$ cat src/rtl/pixel_buffer_ctrl.sv
// rtl/pixel_buffer_ctrl.sv - stream, address and window-valid control for pixel_buffer
// Optional window-coordinate outputs: PIXEL_BUFFER_CTRL_WINDOW_COORD_EN
module pixel_buffer_ctrl #(
    parameter int FILTER_SIZE = 3,
    parameter int IMAGE_SIZE  = 8,
    parameter int D_WIDTH     = 8
) (
    input  logic                          clk,
    input  logic                          rst_n,
    input  logic                          in_valid,
    output logic                          in_ready,
    input  logic [D_WIDTH-1:0]            in_data,
    output logic                          buf_clk_en,
    output logic [$clog2(IMAGE_SIZE)-1:0] buf_wr_addr,
    output logic [$clog2(IMAGE_SIZE)-1:0] buf_rd_addr,
    output logic [D_WIDTH-1:0]            buf_data,
    output logic                          out_valid,
    input  logic                          out_ready,
`ifdef PIXEL_BUFFER_CTRL_WINDOW_COORD_EN
    output logic [$clog2(IMAGE_SIZE)-1:0] win_row,
    output logic [$clog2(IMAGE_SIZE)-1:0] win_col,
`endif
    output logic                          frame_done
);

    localparam int AW    = $clog2(IMAGE_SIZE);
    localparam int DEPTH = IMAGE_SIZE - (FILTER_SIZE - 1);

    localparam logic [AW-1:0] C_DEPTH_M1 = AW'(DEPTH - 1);
    localparam logic [AW-1:0] C_LAST     = AW'(IMAGE_SIZE - 1);
    localparam logic [AW-1:0] C_FS_M1    = AW'(FILTER_SIZE - 1);
    localparam logic [AW-1:0] C_FS_M2    = AW'(FILTER_SIZE - 2);

    typedef enum logic [1:0] {S_IDLE, S_FILL, S_RUN, S_DONE} state_t;

    state_t        r_state;
    logic [AW-1:0] r_wp;
    logic [AW-1:0] r_row;
    logic [AW-1:0] r_col;
    logic          r_out_valid;
    logic          r_frame_done;
`ifdef PIXEL_BUFFER_CTRL_WINDOW_COORD_EN
    logic [AW-1:0] r_win_row;
    logic [AW-1:0] r_win_col;
`endif

    logic          w_acc;
    logic          w_qual;
    logic [AW-1:0] w_wp_next;

    // Any pending, unconsumed window freezes the whole buffer via clk_en.
    assign in_ready   = (r_state != S_DONE) && !(r_out_valid && !out_ready);
    assign w_acc      = in_valid && in_ready;
    assign w_qual     = w_acc && (r_state == S_RUN) && (r_col >= C_FS_M1);
    assign w_wp_next  = (r_wp == C_DEPTH_M1) ? '0 : r_wp + AW'(1);

    assign buf_clk_en  = w_acc;
    assign buf_data    = in_data;
    assign buf_wr_addr = r_wp;
    assign buf_rd_addr = w_wp_next;
    assign out_valid   = r_out_valid;
    assign frame_done  = r_frame_done;
`ifdef PIXEL_BUFFER_CTRL_WINDOW_COORD_EN
    assign win_row     = r_win_row;
    assign win_col     = r_win_col;
`endif

    always_ff @(posedge clk or negedge rst_n) begin
        if (!rst_n) begin
            r_state      <= S_IDLE;
            r_wp         <= '0;
            r_row        <= '0;
            r_col        <= '0;
            r_out_valid  <= 1'b0;
            r_frame_done <= 1'b0;
`ifdef PIXEL_BUFFER_CTRL_WINDOW_COORD_EN
            r_win_row    <= '0;
            r_win_col    <= '0;
`endif
        end else begin
            r_frame_done <= 1'b0;

            if (w_qual) begin
                r_out_valid <= 1'b1;
            end else if (out_ready) begin
                r_out_valid <= 1'b0;
            end

`ifdef PIXEL_BUFFER_CTRL_WINDOW_COORD_EN
            if (w_qual) begin
                r_win_row <= r_row - C_FS_M1;
                r_win_col <= r_col - C_FS_M1;
            end
`endif

            if (w_acc) begin
                r_wp <= w_wp_next;
                if (r_col == C_LAST) begin
                    r_col <= '0;
                    r_row <= (r_row == C_LAST) ? '0 : r_row + AW'(1);
                end else begin
                    r_col <= r_col + AW'(1);
                end
            end

            case (r_state)
                S_IDLE: begin
                    if (w_acc) begin
                        r_state <= S_FILL;
                    end
                end
                S_FILL: begin
                    if (w_acc && (r_col == C_LAST) && (r_row == C_FS_M2)) begin
                        r_state <= S_RUN;
                    end
                end
                S_RUN: begin
                    if (w_acc && (r_col == C_LAST) && (r_row == C_LAST)) begin
                        r_state <= S_DONE;
                    end
                end
                S_DONE: begin
                    // Leave only once the final window has been taken downstream.
                    if (!r_out_valid || out_ready) begin
                        r_frame_done <= 1'b1;
                        r_wp         <= '0;
                        r_row        <= '0;
                        r_col        <= '0;
                        r_state      <= S_IDLE;
                    end
                end
                default: r_state <= S_IDLE;
            endcase
        end
    end

endmodule

$ cat config.mk
export PLATFORM = ihp-sg13g2
export DESIGN_NAME = pixel_buffer_ctrl
export DESIGN_NICKNAME = d
export VERILOG_FILES = /design/src/rtl/pixel_buffer_ctrl.sv
export SDC_FILE = /design/constraint.sdc
export NUM_CORES = 1
export LEC_CHECK = 0
export BUFFER_PORTS_ARGS = -buffer_cell sg13g2_buf_2
export CAP_MARGIN = 15
export CORE_AREA = 18 18 81 84
export CTS_CLUSTER_SIZE = 5
export DETAILED_ROUTE_END_ITERATION = 6
export DIE_AREA = 0 0 99 102
export SLEW_MARGIN = 5
export SYNTH_ARGS = -nofsm -noshare
export SYNTH_HDL_FRONTEND = slang
export SYNTH_SLANG_ARGS = --single-unit
$ cat constraint.sdc
create_clock -name clk -period 1 [get_ports clk]
set_input_delay 0.1 -clock clk [delete_from_list [all_inputs] [get_ports clk]]
set_output_delay 0.1 -clock clk [all_outputs]
set_load 0.01 [all_outputs]
$ cat ihp-sg13g2_excerpts/config.mk
# From ihp-sg13g2/config.mk (excerpt)
# A value set with ?= is a default, which the design's own settings replace.
export DONT_USE_CELLS += \
sg13g2_lgcp_1 \
sg13g2_sighold \
sg13g2_slgcp_1 \
sg13g2_dfrbp_2
export IO_PLACER_V ?= Metal2
export IO_PLACER_H ?= Metal3
export CORE_MARGIN ?= 17.5
export PLACE_DENSITY ?= 0.65
export MIN_ROUTING_LAYER    ?= Metal2
export MAX_ROUTING_LAYER    ?= Metal5
$ cat ihp-sg13g2_excerpts/tech.lef
# From ihp-sg13g2/lef/sg13g2_tech.lef (excerpt)
LAYER Metal1
  TYPE ROUTING ;
  DIRECTION HORIZONTAL ;
  PITCH 0.42 ;
  WIDTH 0.16 ;
END Metal1
LAYER Metal2
  TYPE ROUTING ;
  DIRECTION VERTICAL ;
  PITCH 0.48 ;
  WIDTH 0.20 ;
END Metal2
LAYER Metal3
  TYPE ROUTING ;
  DIRECTION HORIZONTAL ;
  PITCH 0.42 ;
  WIDTH 0.20 ;
END Metal3
LAYER Metal4
  TYPE ROUTING ;
  DIRECTION VERTICAL ;
  PITCH 0.48 ;
  WIDTH 0.20 ;
END Metal4
LAYER Metal5
  TYPE ROUTING ;
  DIRECTION HORIZONTAL ;
  PITCH 0.42 ;
  WIDTH 0.20 ;
END Metal5
# From ihp-sg13g2/lef/sg13g2_stdcell.lef (excerpt)
SITE CoreSite
  CLASS CORE ;
  SIZE 0.48 BY 3.78 ;
END CoreSite
$ cat ihp-sg13g2_excerpts/setRC.tcl
# From ihp-sg13g2/setRC.tcl (excerpt)
# Resistance in kohm and capacitance in pF, per um of wire. Final timing uses extracted values instead.
set_layer_rc -layer Metal2 -resistance 2.53519E-03 -capacitance 1.69121E-04
set_layer_rc -layer Metal3 -resistance 1.54329E-03 -capacitance 1.82832E-04
set_layer_rc -layer Metal4 -resistance 6.31424E-04 -capacitance 1.66454E-04
set_layer_rc -layer Metal5 -resistance 6.84051E-04 -capacitance 8.57431E-05
set_wire_rc -signal -resistance 2.07259E-03 -capacitance 1.73072E-04
set_wire_rc -clock -resistance 2.48603E-03 -capacitance 1.44812E-04
$ cat ihp-sg13g2_excerpts/cells.lib
/* An excerpt, not the whole library; the values are those that the flow read. Cells: for some kinds
   of gate, the type with the most instances after synthesis of run 1. Some cells of the worst setup
   path after synthesis of run 1 are included. Delay tables are given for some arcs of that path,
   cut to the rows and columns near its slews and loads. Where several tables fit an arc's edges,
   the slowest sets its delay; tables that set no delay on this path are left out. Further tables
   are examples, with their first few index points only. Other cells, attributes and tables are
   omitted. */
/* ihp-sg13g2/lib/sg13g2_stdcell_typ_1p20V_25C.lib */
library (sg13g2_stdcell_typ_1p20V_25C) {
  delay_model : table_lookup;
  capacitive_load_unit (1,pf);
  leakage_power_unit : "1pW";
  time_unit : "1ns";
  voltage_unit : "1V";
  input_threshold_pct_fall : 50;
  input_threshold_pct_rise : 50;
  nom_temperature : 25;
  nom_voltage : 1.2;
  output_threshold_pct_fall : 50;
  output_threshold_pct_rise : 50;
  slew_lower_threshold_pct_fall : 20;
  slew_lower_threshold_pct_rise : 20;
  slew_upper_threshold_pct_fall : 80;
  slew_upper_threshold_pct_rise : 80;
  operating_conditions (sg13g2_stdcell_typ_1p20V_25C) {
    process : 1;
    temperature : 25;
    voltage : 1.2;
  }
  lu_table_template (TIMING_DELAY_7x7ds1) {
    variable_1 : input_net_transition;
    variable_2 : total_output_net_capacitance;
  }
  power_lut_template (passive_POWER_7x1ds1) {
    variable_1 : input_transition_time;
  }
  cell (sg13g2_a221oi_1) {
    area : 14.5152;
    pin (Y) {
      direction : "output";
      function : "!((A1*A2)+(B1*B2)+C1)";
      timing () {
        related_pin : "A2";
        timing_sense : negative_unate;
        timing_type : combinational;
        when : "(A1 * B1 * !B2 * !C1)";
        cell_rise (TIMING_DELAY_7x7ds1) {
          index_1 ("0.0186, 0.0966");
          index_2 ("0.001, 0.0234");
          values ( \
            "0.118621, 0.318279", \
            "0.148888, 0.349803" \
          );
        }
      }
    }
    pin (A1) {
      direction : "input";
      capacitance : 0.00296655;
    }
    pin (A2) {
      direction : "input";
      capacitance : 0.00300247;
    }
    pin (B1) {
      direction : "input";
      capacitance : 0.00292453;
    }
    pin (B2) {
      direction : "input";
      capacitance : 0.00302059;
    }
    pin (C1) {
      direction : "input";
      capacitance : 0.0028559;
    }
  }
  cell (sg13g2_and2_2) {
    area : 10.8864;
    pin (X) {
      direction : "output";
      function : "(A*B)";
      timing () {
        related_pin : "B";
        timing_sense : positive_unate;
        timing_type : combinational;
        cell_fall (TIMING_DELAY_7x7ds1) {
          index_1 ("0.0186, 0.0966");
          index_2 ("0.001, 0.0468");
          values ( \
            "0.074497, 0.139171", \
            "0.114146, 0.179688" \
          );
        }
      }
    }
    pin (A) {
      direction : "input";
      capacitance : 0.00253864;
    }
    pin (B) {
      direction : "input";
      capacitance : 0.00255322;
    }
  }
  cell (sg13g2_buf_1) {
    area : 7.2576;
    cell_leakage_power : 110.317;
    pin (X) {
      direction : "output";
      function : "A";
    }
    pin (A) {
      direction : "input";
      capacitance : 0.00226339;
    }
  }
  cell (sg13g2_dfrbpq_1) {
    area : 48.9888;
    cell_leakage_power : 510.516;
    pin (Q) {
      direction : "output";
      function : "IQ";
      timing () {
        related_pin : "CLK";
        timing_sense : non_unate;
        timing_type : rising_edge;
        cell_fall (TIMING_DELAY_7x7ds1) {
          index_1 ("0.0186, 0.0966, 0.174");
          index_2 ("0.001, 0.0234");
          values ( \
            "0.154285, 0.209118", \
            "0.191894, 0.246853", \
            "0.217177, 0.272107" \
          );
        }
      }
    }
    pin (CLK) {
      direction : "input";
      capacitance : 0.00276968;
      internal_power () {
        rise_power (passive_POWER_7x1ds1) {
          index_1 ("0.0186, 0.0966, 0.174");
          values ( \
            "0.0110468, 0.0106605, 0.0106869" \
          );
        }
      }
    }
    pin (D) {
      direction : "input";
      capacitance : 0.00141962;
    }
    pin (RESET_B) {
      direction : "input";
      capacitance : 0.00508666;
    }
    ff (IQ,IQN) {
      clear : "RESET_B'";
      clocked_on : "CLK";
      next_state : "D";
    }
  }
  cell (sg13g2_nand2_1) {
    area : 7.2576;
    cell_leakage_power : 81.2456;
    pin (Y) {
      direction : "output";
      function : "!(A*B)";
    }
    pin (A) {
      direction : "input";
      capacitance : 0.00288593;
    }
    pin (B) {
      direction : "input";
      capacitance : 0.00297812;
    }
  }
  cell (sg13g2_nand4_1) {
    area : 10.8864;
    pin (Y) {
      direction : "output";
      function : "!(A*B*C*D)";
      timing () {
        related_pin : "D";
        timing_sense : negative_unate;
        timing_type : combinational;
        cell_fall (TIMING_DELAY_7x7ds1) {
          index_1 ("0.174, 0.3294");
          index_2 ("0.001, 0.0234, 0.039");
          values ( \
            "0.1265, 0.313436, 0.436884", \
            "0.15249, 0.354015, 0.480567" \
          );
        }
      }
    }
    pin (A) {
      direction : "input";
      capacitance : 0.00287103;
    }
    pin (B) {
      direction : "input";
      capacitance : 0.00301034;
    }
    pin (C) {
      direction : "input";
      capacitance : 0.00302907;
    }
    pin (D) {
      direction : "input";
      capacitance : 0.00299934;
    }
  }
  cell (sg13g2_nor4_2) {
    area : 21.7728;
    pin (Y) {
      direction : "output";
      function : "!(A+B+C+D)";
      timing () {
        related_pin : "B";
        timing_sense : negative_unate;
        timing_type : combinational;
        cell_rise (TIMING_DELAY_7x7ds1) {
          index_1 ("0.0186, 0.0966");
          index_2 ("0.001, 0.0468, 0.078");
          values ( \
            "0.106402, 0.381209, 0.565723", \
            "0.131772, 0.407908, 0.592791" \
          );
        }
      }
    }
    pin (A) {
      direction : "input";
      capacitance : 0.00575888;
    }
    pin (B) {
      direction : "input";
      capacitance : 0.00571716;
    }
    pin (C) {
      direction : "input";
      capacitance : 0.00567206;
    }
    pin (D) {
      direction : "input";
      capacitance : 0.00553397;
    }
  }
  cell (sg13g2_o21ai_1) {
    area : 9.072;
    cell_leakage_power : 126.64;
    pin (Y) {
      direction : "output";
      function : "!((A1+A2)*B1)";
    }
    pin (A1) {
      direction : "input";
      capacitance : 0.00337155;
    }
    pin (A2) {
      direction : "input";
      capacitance : 0.0033406;
    }
    pin (B1) {
      direction : "input";
      capacitance : 0.00320963;
    }
  }
}
# Yosys cells after proc, flatten, opt, wreduce, memory -nomap -nowiden
# Cells that the tools add are included.
[classes]
magnitude_cmp = 1
addsub = 3
reduce_logical = 15
eq_ne = 12
mux = 22
bitwise = 0
shift = 0
n_mul = 0
div = 0
[op_table]
columns = ["op", "count"]
rows = [
  ["$mux W3", 13],
  ["$add A3 B1 Y3 const B", 3],
  ["$eq A3 B3 Y1 const B", 3],
  ["$logic_and A1 B1 Y1", 8],
  ["$mux W2", 4],
  ["$ne A2 B2 Y1 const B", 4],
  ["$pmux W2 S4", 1],
  ["$eq A2 B2 Y1 const B", 2],
  ["$mux W1", 4],
  ["$reduce_and A4 Y1", 1],
  ["$eq A3 B1 Y1 const B", 1],
  ["$ge A3 B2 Y1 const B", 1],
  ["$logic_not A1 Y1", 3],
  ["$eq A2 B1 Y1 const B", 1],
  ["$logic_not A2 Y1", 1],
  ["$ne A2 B1 Y1 const B", 1],
  ["$reduce_bool A2 Y1", 1],
  ["$logic_or A1 B1 Y1", 1],
]
[totals]
latch_bits = 0
regBits = 13
rom_bits = 0
input_bits = 12
wordCells = 59
n_memories = 0
ramBits = 0

# Depth between registers and ports, before layout
# Gate-level depths: netlist of run 1.
[logic_depth]
depth_word = 9
depth_mapped = 6

# Worst setup path after synthesis of run 1
# Ideal clock, no wire load.
[synth_timing]
path_kind = "register to register"
startpoint = "register r_state[1]"
endpoint = "register r_state[0]"
period_less_slack_ns = 0.940
path_buffers = 0
arrival_ns = 0.802
setup_time_ns = 0.138
path_stages_with_launch = 5
setup_slack_ns = 0.060
path_cell_list = "dfrbpq_1 and2_2 nor4_2 nand4_1 a221oi_1"
[synth_via]
elab_chain_len = 7
word_cells_on_any_way = 16
classes_between = "eq/ne (8); mux (1); reduce/logical (7)"
[synth_lines]
columns = ["element", "line", "text"]
rows = [
  ["start, declared", "36", "state_t r_state;"],
  ["start signal, assigned", "70", "r_state <= S_IDLE;"],
  ["start signal, assigned", "109", "r_state <= S_FILL;"],
  ["start signal, assigned", "114", "r_state <= S_RUN;"],
  ["$ne A2 B2 Y1", "52", "assign in_ready = (r_state != S_DONE) && !(r_out_valid && !out_ready);"],
  ["$logic_and A1 B1 Y1", "52", ""],
  ["$logic_and A1 B1 Y1", "53", "assign w_acc = in_valid && in_ready;"],
  ["$logic_and A1 B1 Y1", "113, 118", ""],
  ["$logic_and A1 B1 Y1 (on tied branches)", "113, 118", ""],
  ["$ne A2 B2 Y1 (no line) / $ne A2 B1 Y1 (equally long branches)", "n/a", ""],
  ["$reduce_and A4 Y1 (no line)", "n/a", ""],
]
# Several ways; a longest one is shown, not always the timed one.
# A chain may end at the register's enable or synchronous reset.

# Worst setup path after layout of run 1
[layout_timing]
startpoint = "register r_col[2]"
endpoint = "register r_state[0]"
[layout_via]
elab_chain_len = 5
word_cells_on_any_way = 7
classes_between = "eq/ne (3); reduce/logical (4)"
[layout_lines]
columns = ["element", "line", "text"]
rows = [
  ["start, declared", "39", "logic [AW-1:0] r_col;"],
  ["start signal, assigned", "102", "r_col <= r_col + AW'(1);"],
  ["$eq A3 B3 Y1 *", "113, 118", ""],
  ["$logic_and A1 B1 Y1 *", "113, 118", ""],
  ["$logic_and A1 B1 Y1 (on tied branches)", "113, 118", ""],
  ["$ne A2 B2 Y1 (no line) / $ne A2 B1 Y1 (equally long branches)", "n/a", ""],
  ["$reduce_and A4 Y1 (no line) *", "n/a", ""],
  ["end signal, assigned", "114", ""],
  ["end signal, assigned", "119", "r_state <= S_DONE;"],
  ["end signal, assigned", "129", "r_state <= S_IDLE;"],
]
# Mark *: on every way between the ends. The rest lies on a longest branch, timed or not.

# The excerpt's cells in the synthesized netlist of run 1
[synth_cells_by_type]
columns = ["cell", "count", "total_area_um2"]
rows = [
  ["dfrbpq_1", 13, 636.9],
  ["buf_1", 8, 58.1],
  ["o21ai_1", 7, 63.5],
  ["nand2_1", 7, 50.8],
  ["nand4_1", 2, 21.8],
  ["nor4_2", 1, 21.8],
  ["a221oi_1", 1, 14.5],
  ["and2_2", 1, 10.9],
  ["other types (16)", 37, 342.8],
  ["total", 77, 1221.0],
]

# Worst setup path after synthesis of run 1, arc by arc
# Ideal clock, no wire load.
[synth_path_start]
path_kind = "register to register"
launch_clock_arrival_ns = 0.0000
[synth_path_arcs]
columns = ["cell", "arc", "edge_in_out", "input_slew_ns", "load_cap_pF", "cell_delay_ns", "out_arrival_ns"]
rows = [
  ["dfrbpq_1", "CLK->Q", "rise->fall", 0.0000, 0.0198, 0.1914, 0.1914],
  ["and2_2", "B->X", "fall->fall", 0.0685, 0.0178, 0.1238, 0.3152],
  ["nor4_2", "B->Y", "fall->rise", 0.0435, 0.0144, 0.1950, 0.5102],
  ["nand4_1", "D->Y", "rise->fall", 0.1843, 0.0030, 0.1446, 0.6548],
  ["a221oi_1", "A2->Y", "fall->rise", 0.0815, 0.0014, 0.1467, 0.8015],
]
[synth_capture]
arrival_ns = 0.8015
t_required_ns = 0.8617
setup_slack_ns = 0.0602

==> results of run 1 <==
## kinds of logic after synthesis
group	Yosys count	synth area share, %
AND/OR/NAND/NOR	33	25.0
buffers and inverters	15	7.88
flip-flops	13	52.2
AO/OA/AOI/OAI	12	9.95
XOR/XNOR	3	3.57
multiplexers	1	1.49
## sequential cells by signal (all words and copies together) (netlist names)
signal       flops
out_valid        1
buf_wr_addr      3
frame_done       1
r_col            3
r_row            3
r_state          2
## timing repair
item | CTS | global route
setup endpoints to repair | 1 | 4
pin swaps | 0 | 2
setup buffers | 0 | 3
cloned | 0 | 0
resized for setup | 2 | 6
## worst min-delay path by stage
stage | slack [ns] | depth (start not counted) | to | from
floorplan | 0.20 | 0 | buf_wr_addr[0]$_DFF_PN0_ | rst_n
global placement | 0.20 | 0 | buf_data[1] | in_data[1]
detailed placement | 0.20 | 0 | buf_data[1] | in_data[1]
CTS | 0.14 | 1 | buf_wr_addr[0]$_DFF_PN0_ | rst_n
global route | 0.13 | 1 | buf_wr_addr[0]$_DFF_PN0_ | rst_n
finish | 0.15 | 1 | buf_wr_addr[0]$_DFF_PN0_ | rst_n
## Yosys cell counts, types with 2 or more instances
library cell,number
inv_1,7
nor4_1,2
dfrbpq_1,13
xnor2_1,3
nand2b_1,4
nand3_1,4
o21ai_1,7
nand4_1,2
buf_1,8
nor2_1,6
nand2_1,7
a22oi_1,2
## where the power goes
part	internal [mW]	switching (mW)	total, mW
combinational	0.196	0.192	0.388
sequential	0.925	0.103	1.03
clock	0.0633	0.104	0.168
## final cells by class
class,count,area [um2],area share (%)
clock buffer,3,27.2,1.97
clock inverter,1,5.44,0.393
inverter,7,38.1,2.75
multi-input combinational,49,495,35.8
sequential,13,648,46.8
timing repair buffer,20,171,12.3
## per-layer routing
| layer | vias to the layer above | track usage (%) | share of wire, % |
|---|---|---|---|
| Metal5 | - | 0 | 0 |
| Metal4 | 0 | 0 | 1.3 |
| Metal3 | 10 | 4.94 | 46 |
| Metal2 | 251 | 8.13 | 52 |
| Metal1 | 294 | - | - |
## stage by stage
stage / TNS, ns / area [um2] / total power [mW] / utilization, %
3_3_place_gp: 0 / 1310 / 1.39 / 32.7
3_5_place_dp: 0 / 1310 / 1.40 / 32.7
2_1_floorplan: 0 / 1220 / 1.25 / -
5_1_grt: -0.0187 / 1380 / 1.68 / 34.5
6_report: 0 / 1380 / 1.58 / 34.5
4_1_cts: 0 / 1350 / 1.57 / 33.7
## worst max-delay path, cell delays in order, from the launching register on
cell and delay (ns):
dfrbpq_2 0.22, nand3_1 0.11, nor4_2 0.17, nand4_1 0.11, a221oi_1 0.17
==> results.cfg, run 1 <==
[clocking]
tritoncts = built
cts_root_buf = buf_2
clkTransAtPathRegs_ns = 0.07
numCtsBuffers = 3
clk-insertion-delay-late_ns = 0.17
cts.path.max_buffers = 2
htreeDepth = 1
clock_sinks = 13
hold_buffers = 0

[cells_and_area]
n_fill_cell = 276
final_cell_mix = 17 x buf_2, 8 x inv_1, 7 x o21ai_1, 7 x dfrbpq_1
n_antenna_cell = 0
drive_above_1_share_pct = 30.1
nNetsFinal = 106
final_common_cell = buf_2
final_cell_count_no_fill = 93
syn2layout_area_growth_pct = 13.4

[detailed_routing]
drt_first_pass_iters = 4
postRouteAntennaNets = 0
via_count = 555
drc = 0
via_per_inst = 5.97
drt_iter0_markers = 39
wl_metal3_um = 993
wl_um = 2150
routedWlPerCell_um = 23.1
metal2_length_um = 1130
wl_metal4_um = 27

[critical_path]
start_kind = flip-flop
critical_path_class = reg -> reg
worstSetupEndpoint = r_state[0]$_DFFE_PN0P_
cp.arrival_ns = 0.96
reg2reg_depth = 4
crit_fanout = 5
cp-startpoint = r_col[2]$_DFF_PN0_
r2r_slack_ns = 0.08
r2r_start = r_col[2]$_DFF_PN0_
crit_required_ns = 1.04
reg2reg_to = r_state[0]$_DFFE_PN0P_
end_kind = flip-flop

[pwr]
power.density_nw_per_um2 = 1140
p_leak_nw = 168
peakVddDrop_mv = 3.48

[sta]
drv_fanout = 0
fin_skew_ns = 0.00259
final_hold_viol_count = 0
timing.final.crit_share_pct = 92.1
timing.slew.headroom_pct = 92.1
whs_ns = 0.145
finalCriticalPeriod_ns = 0.921
grt_setup_unrepaired = true
worst_pin_slew_ns = 0.197
clock.fmax_mhz = 1090
finalSetupViolCount = 0
setup_slack_ns = 0.0792
drv_slew = 0

[placement]
port_buffers = 13
dp_worst_setup_slack_ns = 0.0579
dp_hpwl_um = 1730
placed_cells = 86
place.gp.congestion = 0.436

[synth]
ys.flop_type = dfrbpq_1
syn_area_per_cell_um2 = 15.9
synth_area_leaders = dfrbpq_1 52%, o21ai_1 5.2%, buf_1 4.8%
syn_inst = 77
synth_cell_type_count = 24
ys.warnings.count = 1
synth_top_area_share_pct = 52.2
synth_nets = 89
synth_top_area_cell = dfrbpq_1
ys_seq_area_share_pct = 52.2
ys_seq_elements = 13
syn_area_um2 = 1220

[global_routing]
grt_max_degree = 9
grt_overflow = 0
grt_pass1_vias = 566
antenna_found_initial = 0
grt_use_total_pct = 3.19
grt_pass1_wl_um = 3460

[floorplan]
initial_core_util_pct = 30.5
die_x_um = 99
io_pins = 30
rows = 17
dieHeight_um = 102
coreArea_um2 = 4010
taps = 0
die_area_um2 = 10100

[outcome]
status = completed

[job]
cap_violations = 0

[worst_hold_path]
min_path_type = in -> async
(Power assumes the default switching activity.)
==> inputs of run 2 (changes only) <==
BUFFER_PORTS_ARGS = default   (was -buffer_cell sg13g2_buf_2)
DONT_BUFFER_PORTS = 1   (was default)
==> run 2 against run 1 <==
  * Sequential power hardly changed
  * Fmax is 5.7% lower
  * Total power is 5.0% lower
  * Sequential share of layout area is 3.2 points higher
  * Via count is 2.2% lower
  * Register-to-register slack worse by 0.06 ns
  * Worst setup slack worse by 0.055 ns
  * Utilization is 2.5 points lower
  * Design area is 7.2% lower
  * Wire length is 1.5% lower
  * Largest cell class unchanged
==> results.cfg, run 2 (synthesis gave the netlist of run 1 again) <==
[sta]
finalSetupViolCount = 0
setup_slack_ns = 0.0238
clock.fmax_mhz = 1020
timing.final.crit_share_pct = 97.6
fin_skew_ns = 0.00471
fin_tns_setup_ns = 0
drv_slew = 0
drv_fanout = 0
final_hold_viol_count = 0
timing.slew.headroom_pct = 92.0
worst_pin_slew_ns = 0.201
grt_setup_unrepaired = true
finalCriticalPeriod_ns = 0.976

[critical_path]
crit_required_ns = 1.04
start_kind = flip-flop
slowest_stage = dfrbpq_2
reg2reg_depth = 4
slowest_delay_ns = 0.23
reg2reg_to = r_state[0]$_DFFE_PN0P_
end_kind = flip-flop
crit_fanout = 7
crit_chain = and2_2, nor4_2, nand4_1, a221oi_1
r2r_start = r_state[1]$_DFFE_PN0P_
cp.depth = 4
cp-startpoint = r_state[1]$_DFFE_PN0P_
r2r_slack_ns = 0.02
path_buf_inv = 0
worstSetupEndpoint = r_state[0]$_DFFE_PN0P_
cp.arrival_ns = 1.02
crit_family = simple AND/OR/NAND/NOR gates
critical_path_class = reg -> reg

[floorplan]
io_pins = 30
rows = 17
dieHeight_um = 102
die_x_um = 99
coreArea_um2 = 4010
initial_core_util_pct = 30.5
die_area_um2 = 10100
taps = 0

[detailed_routing]
wl_metal4_um = 46
metal2_length_um = 1090
drt_first_pass_iters = 4
wl_um = 2120
drt_iter0_markers = 52
wl_metal3_um = 979
via_count = 543
routedWlPerCell_um = 25.8
via_per_inst = 6.62
drc = 0
postRouteAntennaNets = 0

[placement]
dp_worst_setup_slack_ns = 0.0222
port_buffers = 0
place.gp.congestion = 0.436
dp_hpwl_um = 1660

[cells_and_area]
drive_above_1_share_pct = 14.6
final_common_cell = dfrbpq_1
final_util_pct = 32.0
final_cell_mix = 10 x dfrbpq_1, 8 x buf_1, 7 x o21ai_1, 7 x inv_1, 6 x nand2_1
n_fill_cell = 270
multi_input_area_um2 = 495
syn2layout_area_growth_pct = 5.20
seq_area_um2 = 642
n_antenna_cell = 0
nNetsFinal = 95

[outcome]
status = completed

[clocking]
clkTransAtPathRegs_ns = 0.08
numCtsBuffers = 3
htreeDepth = 1
clk-insertion-delay-late_ns = 0.17
cts.path.max_buffers = 2
clock_sinks = 13
tritoncts = built
cts_root_buf = buf_2

[pwr]
p_leak_nw = 173
p_total_mw = 1.51
peakVddDrop_mv = 3.33
power.density_nw_per_um2 = 1170

[global_routing]
grt_max_degree = 14
grt_overflow = 0
grt_use_total_pct = 2.95
grt_pass1_wl_um = 3230
antenna_found_initial = 0
grt_pass1_vias = 505

[job]
cap_violations = 0

[worst_hold_path]
min_path_type = in -> async
-- run 2: stage by stage --
step           area [um2]  cells  hold slack, ns
2_1_floorplan        1220     77           0.197
3_3_place_gp         1220     77           0.200
3_5_place_dp         1220     77           0.200
4_1_cts              1260     81          0.0203
5_1_grt              1280     82        0.000975
6_report             1280     82          0.0202
-- run 2: power by group --
part / switching [mW] / internal [mW] / total [mW]
Sequential: 0.124 / 0.914 / 1.04
Clock: 0.105 / 0.0634 / 0.169
Combinational: 0.153 / 0.144 / 0.298
-- run 2: layout make-up --
cell class / instances / share of cell area [%]
sequential: 13 / 50.0
clock inverter: 1 / 0.424
clock buffer: 3 / 2.12
multi-input combinational: 49 / 38.6
inverter: 7 / 3.11
timing repair buffer: 9 / 5.79
-- run 2: worst min path at each step --
stage | start | to
after CTS | rst_n | out_valid$_DFFE_PN0P_
after detailed placement | rst_n | out_valid$_DFFE_PN0P_
after floorplan | rst_n | buf_wr_addr[0]$_DFF_PN0_
after global placement | rst_n | out_valid$_DFFE_PN0P_
final | rst_n | buf_wr_addr[2]$_DFF_PN0_
after global routing | rst_n | buf_wr_addr[2]$_DFF_PN0_
-- run 2: repair_timing --
item | CTS | global route
hold endpoints to repair | 0 | 7
setup buffers | 0 | 0
setup endpoints to repair | 2 | 5
resized for setup | 3 | 3
pin swaps | 0 | 0
hold buffers | 0 | 1
-- run 2: per-layer routing --
metal | share of wire [%] | global-route usage (%) | vias up
Metal2 | 52 | 7.90 | 254
Metal5 | 0 | 0 | -
Metal3 | 46 | 4.27 | 17
Metal4 | 2.2 | 0 | 0
Metal1 | - | - | 272
==> inputs of run 3 (changes only) <==
SETUP_SLACK_MARGIN = 0.3   (was default)
==> run 3 against run 2 <==
  * Flip-flop and latch count did not move
  * Hold slack worse by 0.0028 ns
  * Critical path depth did not move
  * Clock power increased by 3%
  * Clock skew down 0.0020 ns
  * Global-route usage up 0.39 points
  * Worst setup slack better by 0.052 ns
  * Critical path type unchanged
  * Non-clock buffer count grew 14
  * Wire length is 27% higher
  * Via count is 13% higher
  * Sequential power about the same
  * First-iteration DRC count up 25%
==> results.cfg, run 3 (synthesis gave the netlist of run 1 again) <==
[floorplan]
coreArea_um2 = 4010
dieHeight_um = 102
taps = 0
die_x_um = 99
rows = 17
initial_core_util_pct = 30.5
io_pins = 30
die_area_um2 = 10100

[clocking]
cts_root_buf = buf_2
tritoncts = built
clk-insertion-delay-late_ns = 0.17
numCtsBuffers = 3
cts.path.max_buffers = 2
clock_sinks = 13
htreeDepth = 1
clkTransAtPathRegs_ns = 0.08

[placement]
place.gp.congestion = 0.447
dp_worst_setup_slack_ns = 0.118
port_buffers = 0
dp_hpwl_um = 1630

[cells_and_area]
syn2layout_area_growth_pct = 18.4
n_antenna_cell = 0
nNetsFinal = 109
drive_above_1_share_pct = 28.1
final_common_cell = buf_1
n_fill_cell = 262
final_util_pct = 36.1
final_cell_mix = 17 x buf_1, 9 x dfrbpq_2, 7 x o21ai_1, 7 x inv_1, 7 x buf_2

[sta]
drv_slew = 0
finalSetupViolCount = 0
grt_setup_unrepaired = true
setup_slack_ns = 0.0753
worst_pin_slew_ns = 0.214
timing.slew.headroom_pct = 91.4
final_hold_viol_count = 0
clock.fmax_mhz = 1080
finalCriticalPeriod_ns = 0.925
drv_fanout = 0
timing.final.crit_share_pct = 92.5
fin_skew_ns = 0.00270

[detailed_routing]
drt_iter0_markers = 65
wl_metal4_um = 200
drt_first_pass_iters = 4
via_count = 612
metal2_length_um = 1350
postRouteAntennaNets = 0
drc = 0
via_per_inst = 6.38
routedWlPerCell_um = 28.0
wl_um = 2690
wl_metal3_um = 1140

[pwr]
p_leak_nw = 166
power.density_nw_per_um2 = 1120
peakVddDrop_mv = 5.57

[critical_path]
reg2reg_to = r_state[0]$_DFFE_PN0P_
cp.arrival_ns = 0.97
r2r_slack_ns = 0.08
reg2reg_depth = 4
r2r_start = r_row[0]$_DFF_PN0_
crit_fanout = 3
critical_path_class = reg -> reg
start_kind = flip-flop
end_kind = flip-flop
crit_required_ns = 1.04

[global_routing]
grt_overflow = 0
grt_use_total_pct = 3.34
grt_pass1_wl_um = 3620
grt_max_degree = 14
grt_pass1_vias = 547
antenna_found_initial = 0

[outcome]
status = completed

[job]
cap_violations = 0

[worst_hold_path]
min_path_type = in -> async
## run 3: changes by cell type in the layout (fill, tap and decap cells not counted), sizes merged
| cell | change |
|---|---|
| buf | +13 |
| dlygate4sd3 | +1 |
## run 3: power breakdown
group          switching, mW  internal (mW)
Combinational          0.204          0.197
Clock                  0.110         0.0635
Sequential             0.116          0.930
Total                  0.430           1.19
## run 3: worst max-delay path by stage
| stage | from | to | slack, ns | cells after the start |
|---|---|---|---|---|
| finish | r_row[0]$_DFF_PN0_ | r_state[0]$_DFFE_PN0P_ | 0.08 | 4 |
| global route | r_row[0]$_DFF_PN0_ | r_state[0]$_DFFE_PN0P_ | -0.002 | 4 |
| CTS | out_valid$_DFFE_PN0P_ | r_state[0]$_DFFE_PN0P_ | 0.11 | 4 |
| detailed placement | out_valid$_DFFE_PN0P_ | r_state[0]$_DFFE_PN0P_ | 0.12 | 4 |
| global placement | out_valid$_DFFE_PN0P_ | r_state[0]$_DFFE_PN0P_ | 0.13 | 4 |
| floorplan | out_valid$_DFFE_PN0P_ | r_state[0]$_DFFE_PN0P_ | 0.12 | 4 |
## run 3: routing by layer
layer	up-vias	part of all wire [%]	track usage (%)
Metal5	-	0	0
Metal4	0	7.4	0.282
Metal3	27	42	4.68
Metal2	284	50	8.84
Metal1	301	-	-
## run 3: worst max-delay path, stage by stage (launching register included)
cell      delay (ns)
dfrbpq_2        0.22
nand3_1         0.12
nor4_2          0.19
nand4_1         0.12
a221oi_1        0.15
## run 3: per-stage QoR
stage | hold WS (ns) | instances | setup TNS [ns] | instance area (um2) | total power, mW
floorplan | 0.197 | 77 | 0 | 1240 | 1.26
global placement | 0.200 | 73 | 0 | 1210 | 1.33
detailed placement | 0.200 | 73 | 0 | 1210 | 1.35
CTS | 0.0142 | 85 | 0 | 1320 | 1.57
global route | 0.00894 | 96 | -0.00157 | 1450 | 1.70
finish | 0.0175 | 96 | 0 | 1450 | 1.62
## run 3: what timing repair did
action	4_1_cts	5_1_grt
endpoints found under the hold margin	0	6
setup buffers	8	9
resized for setup	7	6
hold buffers	0	2
endpoints found under the setup margin	16	17
pin swaps	7	8
## run 3: area by class of cell
type,count,area [um2],area share [%]
Clock inverter,1,5.44,0.376
Timing Repair Buffer,23,192,13.3
Multi-Input combinational cell,49,524,36.3
Inverter,7,43.5,3.01
Clock buffer,3,27.2,1.88
Sequential cell,13,653,45.2
